[src/rtl/cause_collector_pkg.sv]
// Shared cause-vector index constants and widths for cause_collector.
package cause_pkg;

  localparam int unsigned CA_RESET  = 0;
  localparam int unsigned CA_ILL    = 1;
  localparam int unsigned CA_MISAF  = 2;
  localparam int unsigned CA_PFF    = 3;
  localparam int unsigned CA_PFLS   = 4;
  localparam int unsigned CA_MISALS = 5;
  localparam int unsigned CA_SYSC   = 6;
  localparam int unsigned CA_OVF    = 7;
  localparam int unsigned CA_EXT0   = 8;

  localparam int unsigned NUM_CA  = 23;
  localparam int unsigned NUM_EXT = 15;
  localparam int unsigned NUM_INT = CA_EXT0 - CA_ILL;

  localparam logic [NUM_CA-1:0] REPEAT_MASK = (NUM_CA'(1) << CA_PFF) | (NUM_CA'(1) << CA_PFLS);

endpackage

[src/rtl/cause_collector_irq_sync.sv]
// Vectorised multi-flop synchroniser with rising-edge detect for external interrupt lines.
module irq_sync
  import cause_pkg::*;
#(
  parameter int unsigned SYNC_STAGES = 2,
  parameter int unsigned W           = NUM_EXT
) (
  input  logic         clk,
  input  logic         reset,
  input  logic [W-1:0] async_i,
  output logic [W-1:0] rise_o
);

  logic [W-1:0] sync_q [SYNC_STAGES];
  logic [W-1:0] hist_q;

  always_ff @(posedge clk or posedge reset) begin
    if (reset) begin
      for (int unsigned i = 0; i < SYNC_STAGES; i++) begin
        sync_q[i] <= '0;
      end
      hist_q <= '0;
    end else begin
      sync_q[0] <= async_i;
      for (int unsigned i = 1; i < SYNC_STAGES; i++) begin
        sync_q[i] <= sync_q[i-1];
      end
      hist_q <= sync_q[SYNC_STAGES-1];
    end
  end

  assign rise_o = sync_q[SYNC_STAGES-1] & ~hist_q;

endmodule

[src/rtl/cause_collector.sv]
// Exception cause vector collector: reset cause, gated internal causes, pending external IRQs.
// Optional on-chip timer interrupt on ca[8] when CAUSE_TIMER_EN is defined.
module cause_collector
  import cause_pkg::*;
#(
  parameter int unsigned SYNC_STAGES = 2,
  parameter int unsigned TIMER_W     = 32
) (
  input  logic                clk,
  input  logic                reset,
  input  logic [NUM_INT-1:0]  int_cause,
  input  logic                instr_valid,
  input  logic [NUM_EXT-1:0]  ext_irq,
  input  logic                jisr,
  input  logic                tmr_we,
  input  logic [TIMER_W-1:0]  tmr_wdata,
  output logic [NUM_CA-1:0]   ca,
  output logic                rpt,
  output logic                ext_pending
);

  logic               rst_cause_q;
  logic [NUM_EXT-1:0] pend_q, pend_d;
  logic [NUM_EXT-1:0] rise;
  logic [NUM_EXT-1:0] set_vec;

  irq_sync #(
    .SYNC_STAGES(SYNC_STAGES),
    .W          (NUM_EXT)
  ) u_sync (
    .clk    (clk),
    .reset  (reset),
    .async_i(ext_irq),
    .rise_o (rise)
  );

`ifdef CAUSE_TIMER_EN
  logic [TIMER_W-1:0] cnt_q, cmp_q;
  logic               tmr_hit;

  assign tmr_hit = (cmp_q != '0) && (cnt_q == cmp_q);

  always_ff @(posedge clk or posedge reset) begin
    if (reset) begin
      cnt_q <= '0;
      cmp_q <= '0;
    end else if (tmr_we) begin
      cmp_q <= tmr_wdata;
      cnt_q <= '0;
    end else if (tmr_hit) begin
      cnt_q <= '0;
    end else begin
      cnt_q <= cnt_q + 1'b1;
    end
  end

  assign set_vec = rise | {{(NUM_EXT-1){1'b0}}, tmr_hit && !tmr_we};
`else
  logic unused_tmr;
  assign unused_tmr = ^{tmr_we, tmr_wdata};
  assign set_vec    = rise;
`endif

  // Set has priority over the jisr clear on the same edge.
  always_comb begin
    pend_d = (pend_q & ~{NUM_EXT{jisr}}) | set_vec;
  end

  always_ff @(posedge clk or posedge reset) begin
    if (reset) begin
      rst_cause_q <= 1'b1;
      pend_q      <= '0;
    end else begin
      if (jisr) rst_cause_q <= 1'b0;
      pend_q <= pend_d;
    end
  end

  assign ca          = {pend_q, int_cause & {NUM_INT{instr_valid}}, rst_cause_q};
  assign ext_pending = |pend_q;

  always_comb begin
    logic found;
    found = 1'b0;
    rpt   = 1'b0;
    for (int unsigned i = 0; i < NUM_CA; i++) begin
      if (!found && ca[i]) begin
        found = 1'b1;
        rpt   = REPEAT_MASK[i];
      end
    end
  end

endmodule
[config.mk]
export PLATFORM = ihp-sg13g2
export DESIGN_NAME = cause_collector
export DESIGN_NICKNAME = d
export VERILOG_FILES = /design/src/rtl/cause_collector_pkg.sv /design/src/rtl/cause_collector_irq_sync.sv /design/src/rtl/cause_collector.sv
export SDC_FILE = /design/constraint.sdc
export NUM_CORES = 1
export LEC_CHECK = 0
export ABC_CLOCK_PERIOD_IN_PS = 1300
export BUFFER_PORTS_ARGS = -buffer_cell sg13g2_buf_4
export CORE_UTILIZATION = 43
export CTS_CLUSTER_SIZE = 5
export DETAILED_ROUTE_END_ITERATION = 8
export GPL_TIMING_DRIVEN = 0
export HOLD_SLACK_MARGIN = 0.1
export PLACE_DENSITY = 0.76
export SLEW_MARGIN = 10
export SYNTH_ARGS = -nofsm -noshare
export SYNTH_HDL_FRONTEND = slang
export SYNTH_HIERARCHICAL = 1
export SYNTH_SLANG_ARGS = --single-unit
[constraint.sdc]
create_clock -name clk -period 1.3 [get_ports clk]
set_clock_uncertainty 0.1 [all_clocks]
set_input_delay 0.13 -clock clk [delete_from_list [all_inputs] [get_ports clk]]
set_output_delay 0.13 -clock clk [all_outputs]
set_load 0.005 [all_outputs]
==> results.cfg, run 1 <==
[run_status]
status = finished, violations left
violations = fanout limit

[timing]
min_period_over_period = 0.906
final.setup.tns_ns = 0
setup_viol = 0
maxSlewViolCount = 0
fmax_ghz = 0.849
tightest_slew_ns = 0.228
min_period_ns = 1.18
hold_viol = 0
rsz0062_at_grt = no
setup_ws_ns = 0.122
drv_fanout = 1
slew_headroom = 0.909

[logic_synthesis]
yosysTopAreaCell = dfrbpq_1
synth_warnings = 4
synth_nets = 171
yosysSeqAreaShare = 0.830
synth_comb_area_leader = simple AND/OR/NAND/NOR gates
syn_area_per_cell_um2 = 32.1
synth_xor_area_frac = 0
synth_compound_area_frac = 0.0554
syn_inst = 112
synth_simple_gate_area_frac = 0.0993
netlist_area_um2 = 3600
yosysTopAreaCellShare = 0.830
synth-seq-cells = 61
synthMuxAreaShare = 0
yosys.cell_types.count = 14
synth_area_leaders = dfrbpq_1 83%, a21o_1 5.3%, nor2b_2 5.3%

[power]
swShare = 0.143
power_switching_w = 0.000617
vdd_ir_drop_max_mv = 7.05
power.leakage_nw = 224
clkPwrFrac = 0.331
internal_power_w = 0.00370
seq_power_share = 0.610
p_comb_frac = 0.059
power_density_nw_per_um2 = 818

[floorplanning]
initial_core_util = 0.454
nWellTaps = 0
die_w_um = 126
row_count = 23
io_pins = 84
die-area_um2 = 16000
die_height_um = 126
fp.coreArea_um2 = 7930

[drt]
drtAntennaViolNets = 0
post_drt_via_cell_ratio = 5.32
drcViolationCount = 0
drtIter0Drc = 59
vias = 1175
wl_per_cell_um = 27.0
finalWirelength_um = 5970
dr.pass1.iters = 4

[setup_path]
slowest_stage = dfrbpq_1
cpPeakStageDelay_ns = 0.20
crit_chain = nor4_2 -> nand4_1 -> buf_4
ff2ff_path_depth = 1
r2r_end = u_sync/sync_q[0]
worstSetupStartpointType = flop
critPathKind = reg2out
critPathMaxFanout = 3
r2r_slack_ns = 0.53
r2r_start = u_sync/sync_q[15]
critPathArrivalTime_ns = 0.95
cp.required_ns = 1.07
cp-end-kind = output pin

[clock_tree]
cts_tree = built
cts_buffers = 17
clk_pin_slew_ns = 0.03
htree_num_levels = 4
cts_setup_buffers = 0
cts_root_buffer = buf_4
cts_sinks = 61
clk_latency_ns = 0.32
clk_path_buf_depth = 2
cts.repair.resized = 0
ctsHoldBuffers = 29

[min_path]
hold_end = u_sync/sync_q[2]
hp-start = u_sync/sync_q[17]
min_path_type = reg2reg
hold_depth = 0

[final_layout]
drive_gt1_frac = 0.394
antenna_cells = 0
n_fill_cell = 328
num-nets-final = 279
register_area_um2 = 2990
multi_input_area_um2 = 557
instances_no_fill = 221
syn_to_final_growth_pct = 46.7

[place]
portBuffers = 50
routabilityCongestion = 0.489
pre_cts_ws_ns = 0.316
dpl.cell_count = 172
dp.final_hpwl_um = 4200

[global_routing]
grt.total_usage = 0.0563
antenna_found_initial = 0
grt_max_degree = 17
grt_pass1_vias = 1249
grt_pass1_wl_um = 9280
grt.overflow.total = 0

[job]
cap_violations = 0
## registers in the layout, summed over array words and instances (netlist names)
signal,count
rst_cause_q,1
u_sync/sync_q,30
pend_q,15
u_sync/hist_q,15
## cell usage after synthesis, drive strengths merged
library cell and instances:
a21o 15, nor2b 15, and2 7, nand4 1, inv 4, nand2 1, nor4 4, o21ai 1
nor3 1, dfrbpq 61, buf 2
## power by group through the flow
stage	Clock (W)	Sequential, W	Combinational [W]
floorplan	0	0.00264	0.0000711
global placement	0	0.00265	0.000188
detailed placement	0	0.00265	0.000201
CTS	0.00145	0.00263	0.000256
global route	0.00154	0.00264	0.000272
finish	0.00143	0.00263	0.000254
## critical path: cells and delay by family, from the launching register on
family,cells,cell delay (ns)
flip-flops,1,0.20
buffers and inverters,1,0.11
AND/OR/NAND/NOR,2,0.31
## metal layers
metal	up-vias	wire length (um)	GRT usage
Metal4	0	68	0
Metal1	637	-	-
Metal2	523	3360	0.150
Metal5	-	0	0
Metal3	15	2550	0.0836
## logic make-up (layout without fill, tap and decap cells)
logic type | Yosys count | in the layout
AND/OR/NAND/NOR | 29 | 29
flip-flops | 61 | 61
AO/OA/AOI/OAI | 16 | 16
buffers and inverters | 6 | 115
## cell usage in the layout (no fill, tap or decap)
cell type | Yosys | routed
a21o_1 | 15 | 15
and2_1 | 7 | 7
buf_1 | 1 | 11
buf_4 | 0 | 51
buf_8 | 1 | 17
dfrbpq_1 | 61 | 61
dlygate4sd3_1 | 0 | 29
inv_1 | 3 | 6
inv_2 | 1 | 1
nand2_1 | 1 | 1
nand4_1 | 1 | 1
nor2b_2 | 15 | 15
nor3_1 | 1 | 1
nor4_1 | 1 | 1
nor4_2 | 3 | 3
o21ai_1 | 1 | 1
## worst max path at each step
stage | startpoint | to | slack, ns | cells after the start
floorplan | reset | u_sync/hist_q[0] | 0.08 | 1
global placement | reset | u_sync/sync_q[20] | -0.20 | 2
detailed placement | reset | u_sync/sync_q[19] | 0.32 | 4
CTS | pend_q[6] | ext_pending | 0.11 | 3
global route | pend_q[6] | ext_pending | 0.02 | 3
finish | pend_q[6] | ext_pending | 0.12 | 3
## layout make-up
cell class	instances	share of cell area
Timing Repair Buffer	89	0.241
Inverter	4	0.00447
Sequential cell	61	0.566
Multi-Input combinational cell	45	0.105
Clock inverter	3	0.00309
Clock buffer	17	0.0742
Buffer	2	0.00584
## per-stage QoR
| stage | power, W | instance area (um^2) | utilization | hold slack (ns) |
|---|---|---|---|---|
| global route | 0.00445 | 5280 | 0.666 | 0.102 |
| floorplan | 0.00271 | 3600 | - | 0.0622 |
| detailed placement | 0.00285 | 4400 | 0.555 | 0.0845 |
| global placement | 0.00284 | 4330 | 0.546 | 0.0844 |
| CTS | 0.00434 | 5280 | 0.666 | 0.102 |
| finish | 0.00432 | 5280 | 0.666 | 0.0991 |
No activity file was read; power rests on OpenSTA's default activity.
==> run 2: changes to the inputs <==
--- a/config.mk
+++ b/config.mk
@@ -12,9 +12,8 @@
 export DETAILED_ROUTE_END_ITERATION = 8
 export GPL_TIMING_DRIVEN = 0
 export HOLD_SLACK_MARGIN = 0.1
-export PLACE_DENSITY = 0.76
+export PLACE_DENSITY = 0.77
 export SLEW_MARGIN = 10
 export SYNTH_ARGS = -nofsm -noshare
 export SYNTH_HDL_FRONTEND = slang
-export SYNTH_HIERARCHICAL = 1
 export SYNTH_SLANG_ARGS = --single-unit
==> results.cfg, run 2 <==
[logic_synthesis]
yosysTopAreaCell = dfrbpq_1
yosysMostFrequentCell = dfrbpq_1
synth_simple_gate_area_frac = 0.0858
yosysSeqAreaShare = 0.841
synth_top_cells_by_count = 61 x dfrbpq_1, 17 x inv_1, 16 x o21ai_1, 15 x nand2b_1, 7 x and2_1
yosysTopAreaCellShare = 0.841
synth_nets = 184
synth_compound_area_frac = 0.0409
yosys.cell_types.count = 12
synth-seq-cells = 61
syn_area_per_cell_um2 = 28.4
netlist_area_um2 = 3550
synth_comb_area_leader = simple AND/OR/NAND/NOR gates
syn_inst = 125
synth_area_leaders = dfrbpq_1 84%, o21ai_1 4.1%, nand2b_1 3.8%
synth_warnings = 1
synth_flop_cell = dfrbpq_1
synthMuxAreaShare = 0
synth_xor_area_frac = 0

[setup_path]
cpPeakStageDelay_ns = 0.20
slowest_stage = dfrbpq_1
critPathArrivalTime_ns = 0.95
worstSetupStartpointType = flop
critPathMaxFanout = 3
r2r_start = u_sync.sync_q[29]
cp-end-kind = output pin
critPathKind = reg2out
crit_chain = nor4_2 -> nand4_1 -> buf_4
cp.required_ns = 1.07
ff2ff_path_depth = 1
r2r_end = u_sync.sync_q[14]
r2r_slack_ns = 0.53

[floorplanning]
die_height_um = 126
nWellTaps = 0
row_count = 23
io_pins = 84
initial_core_util = 0.453
die_w_um = 126
die-area_um2 = 15800
fp.coreArea_um2 = 7850

[drt]
wl_metal3_um = 2050
drtAntennaViolNets = 0
finalWirelength_um = 5810
dr.pass1.iters = 4
drtIter0Drc = 79
vias = 1233
post_drt_via_cell_ratio = 5.25
drcViolationCount = 0
routed.top_layer = Metal4
metal2Wirelength_um = 3510
wl_metal4_um = 249
wl_per_cell_um = 24.7

[clock_tree]
cts_buffers = 17
cts_root_buffer = buf_4
cts_tree = built
clk_path_buf_depth = 2
cts_sinks = 61
clk_pin_slew_ns = 0.03
clk_latency_ns = 0.32
cts_setup_buffers = 0
htree_num_levels = 4

[final_layout]
reg.largest.list = u_sync.sync_q x30, pend_q x15, u_sync.hist_q x15
antenna_cells = 0
num-nets-final = 293
syn_to_final_growth_pct = 47.8
layout_common_cells = 61 x dfrbpq_1, 52 x buf_4, 29 x dlygate4sd3_1, 19 x inv_1
top_register = u_sync.sync_q
largest_register_ffs = 30
layout_commonest_cell = dfrbpq_1
drive_gt1_frac = 0.311
final_core_util = 0.669

[place]
pre_cts_ws_ns = 0.218
routabilityCongestion = 0.495
portBuffers = 50
dp.final_hpwl_um = 4160

[global_routing]
grt_max_degree = 17
grt.overflow.total = 0
grt.total_usage = 0.0548
grt_pass1_vias = 1295
grt_pass1_wl_um = 8870
antenna_found_initial = 0

[timing]
min_period_ns = 1.18
setup_viol = 0
slew_headroom = 0.913
tightest_slew_ns = 0.219
fmax_ghz = 0.849
hold_ws_ns = 0.0984
hold_viol = 0
final.setup.tns_ns = 0
drv_fanout = 1
setup_ws_ns = 0.122
min_period_over_period = 0.906
rsz0062_at_grt = no
maxSlewViolCount = 0

[min_path]
hp-start = u_sync.sync_q[26]
min_path_type = reg2reg
hold_depth = 0
hold_end = u_sync.sync_q[11]

[run_status]
violations = fanout limit
status = finished, violations left

[power]
power_density_nw_per_um2 = 818
vdd_ir_drop_max_mv = 11.1
power.leakage_nw = 220

[job]
cap_violations = 0
==> run 2: worst max-delay path by stage <==
| stage | to | cells after the start | startpoint |
|---|---|---|---|
| floorplan | pend_q[0] | 1 | reset |
| global placement | pend_q[7] | 2 | reset |
| detailed placement | u_sync.sync_q[26] | 5 | reset |
| CTS | ext_pending | 3 | pend_q[2] |
| global route | ext_pending | 3 | pend_q[12] |
| finish | ext_pending | 3 | pend_q[13] |
==> run 2: power breakdown <==
| group | switching, W | internal (W) |
|---|---|---|
| sequential | 0.0000394 | 0.00259 |
| combinational | 0.0000819 | 0.000162 |
| clock | 0.000488 | 0.000930 |
==> run 2: repair_timing <==
action,CTS,global route
endpoints found under the hold margin,36,0
setup endpoints to repair,0,1
hold buffers,29,0
resized for setup,0,1
==> run 2: cell families after synthesis <==
group	Yosys count
buffers and inverters	19
AOI/OAI and AO/OA	16
and+or+nand+nor	29
DFF	61
==> run 2: worst max-delay path, delay by kind of cell (launching register included) <==
kind	cells	cell delay [ns]
buffers and inverters	1	0.11
DFF	1	0.20
and+or+nand+nor	2	0.32
==> run 2: layer usage <==
metal / GRT usage / up-vias
Metal5: 0 / -
Metal4: 0.00541 / 0
Metal3: 0.0710 / 30
Metal2: 0.154 / 536
Metal1: - / 667
==> run 2: metrics by stage <==
| step | instance area, um^2 | total power [W] | instances |
|---|---|---|---|
| after CTS | 5240 | 0.00432 | 235 |
| after floorplan | 3550 | 0.00270 | 125 |
| after detailed placement | 4360 | 0.00284 | 186 |
| after global routing | 5250 | 0.00442 | 235 |
| after global placement | 4280 | 0.00282 | 175 |
| final | 5250 | 0.00429 | 235 |
==> run 2: final cells by class <==
class                           count  area (um^2)
Inverter                           17         94.3
Buffer                              2         21.8
Sequential cell                    61         2990
Multi-Input combinational cell     45          457
Clock inverter                      3         16.3
Clock buffer                       17          392
Fill cell                         323         2600
Timing Repair Buffer               90         1280
==> run 3: changes to the inputs <==
==> constraint.sdc (replaced) <==
create_clock -name clk -period 1.3 [get_ports clk]
set_clock_uncertainty 0.1 [all_clocks]
set_input_delay 0.39 -clock clk [delete_from_list [all_inputs] [get_ports clk]]
set_output_delay 0.39 -clock clk [all_outputs]
set_load 0.005 [all_outputs]
==> results.cfg, run 3 (synthesized netlist as in run 2, its figures left out) <==
[setup_path]
r2r_start = u_sync.sync_q[29]
critPathKind = reg2out
cp.required_ns = 0.81
r2r_end = u_sync.sync_q[14]
ff2ff_path_depth = 1
critPathArrivalTime_ns = 0.93
worstSetupStartpointType = flop
cp-end-kind = output pin
r2r_slack_ns = 0.53
critPathMaxFanout = 2

[clock_tree]
clk_path_buf_depth = 2
cts_root_buffer = buf_4
clk_latency_ns = 0.32
cts_buffers = 17
clk_pin_slew_ns = 0.03
cts_tree = built
htree_num_levels = 4
cts_sinks = 61

[drt]
dr.pass1.iters = 4
vias = 1230
finalWirelength_um = 5830
drtAntennaViolNets = 0
wl_per_cell_um = 24.6
post_drt_via_cell_ratio = 5.19
drcViolationCount = 0
drtIter0Drc = 67

[timing]
setup_viol = 2
drv_fanout = 1
setup_ws_ns = -0.116
maxSlewViolCount = 0
tightest_slew_ns = 0.227
slew_headroom = 0.909
rsz0062_at_grt = yes
final.setup.tns_ns = -0.123
hold_viol = 0
min_period_ns = 1.42
min_period_over_period = 1.09
fmax_ghz = 0.706

[run_status]
status = finished, violations left
violations = fanout limit, setup timing

[min_path]
min_path_type = reg2reg
hp-start = u_sync.sync_q[26]
hold_end = u_sync.sync_q[11]
hold_depth = 0

[final_layout]
num-nets-final = 295
reg.largest.list = u_sync.sync_q x30, pend_q x15, u_sync.hist_q x15
layout_commonest_cell = dfrbpq_1
n_fill_cell = 322
syn_to_final_growth_pct = 48.5
layout_common_cells = 56 x dfrbpq_1, 52 x buf_4, 28 x dlygate4sd3_1, 18 x inv_1
drive_gt1_frac = 0.338
multi_input_area_um2 = 468
largest_register_ffs = 30
register_area_um2 = 3000
antenna_cells = 0
instances_no_fill = 237
fin_area_um2 = 5280
top_register = u_sync.sync_q

[global_routing]
grt_max_degree = 17
antenna_found_initial = 0
grt_pass1_wl_um = 8860
grt.total_usage = 0.0548
grt_pass1_vias = 1296
grt.overflow.total = 0

[floorplanning]
nWellTaps = 0
io_pins = 84
fp.coreArea_um2 = 7850
die_w_um = 126
die-area_um2 = 15800
initial_core_util = 0.453
die_height_um = 126
row_count = 23

[place]
dp.final_hpwl_um = 4160
routabilityCongestion = 0.495
dpl.cell_count = 186
portBuffers = 50
placed_cell_area_um2 = 4360

[power]
power.leakage_nw = 218
power_density_nw_per_um2 = 816
finalPower_w = 0.00430
vdd_ir_drop_max_mv = 11.1

[job]
cap_violations = 0
## run 3: cell types whose count changed in the layout (fill, tap and decap cells not counted)
cell / before / now
nor4_2: 3 / 4
inv_1: 19 / 18
dfrbpq_1: 61 / 56
buf_1: 12 / 15
inv_2: 1 / 2
nor4_1: 1 / 0
dlygate4sd3_1: 29 / 28
dfrbpq_2: 0 / 5
## run 3: worst max-delay path, stage by stage (launching register included)
cell,delay [ns]
dfrbpq_2,0.18
nor4_2,0.16
nand4_1,0.15
buf_4,0.11
## run 3: repair_timing
action / 4_1_cts / 5_1_grt
setup buffers: 3 / 0
hold endpoints to repair: 28 / 0
hold buffers: 28 / 0
pin swaps: 3 / 2
setup endpoints to repair: 2 / 2
resized for setup: 6 / 2
## run 3: power breakdown
group | internal, W | total (W) | switching (W)
combinational | 0.000162 | 0.000247 | 0.0000852
sequential | 0.00260 | 0.00263 | 0.0000376
clock | 0.000930 | 0.00142 | 0.000491
## run 3: area by class of cell
class / count / area share
clock inverters: 3 / 0.00309
flip-flops and latches: 61 / 0.568
clock buffers: 17 / 0.0743
inverters: 17 / 0.0182
multi-input cells: 45 / 0.0887
plain buffers: 2 / 0.00413
repair buffers: 92 / 0.243
## run 3: per-layer routing
layer	global-route usage	routed length (um)	vias up
Metal1	-	-	672
Metal2	0.155	3570	533
Metal3	0.0705	2030	25
Metal4	0.00541	233	0
Metal5	0	0	-
## run 3: per-stage QoR
step                setup WS [ns]  hold WS (ns)  utilization
floorplan                  0.0752        0.0836            -
global placement          -0.0954        0.0841        0.546
detailed placement        -0.0438        0.0842        0.556
CTS                        -0.128         0.102        0.672
global route               -0.202         0.102        0.673
finish                     -0.116        0.0989        0.673
## run 3: worst max-delay path by stage
| stage | from | endpoint | depth (start not counted) |
|---|---|---|---|
| global route | pend_q[7] | ext_pending | 3 |
| finish | pend_q[7] | ext_pending | 3 |
| detailed placement | reset | u_sync.sync_q[26] | 5 |
| CTS | pend_q[7] | ext_pending | 3 |
| global placement | reset | pend_q[7] | 2 |
| floorplan | reset | pend_q[0] | 1 |
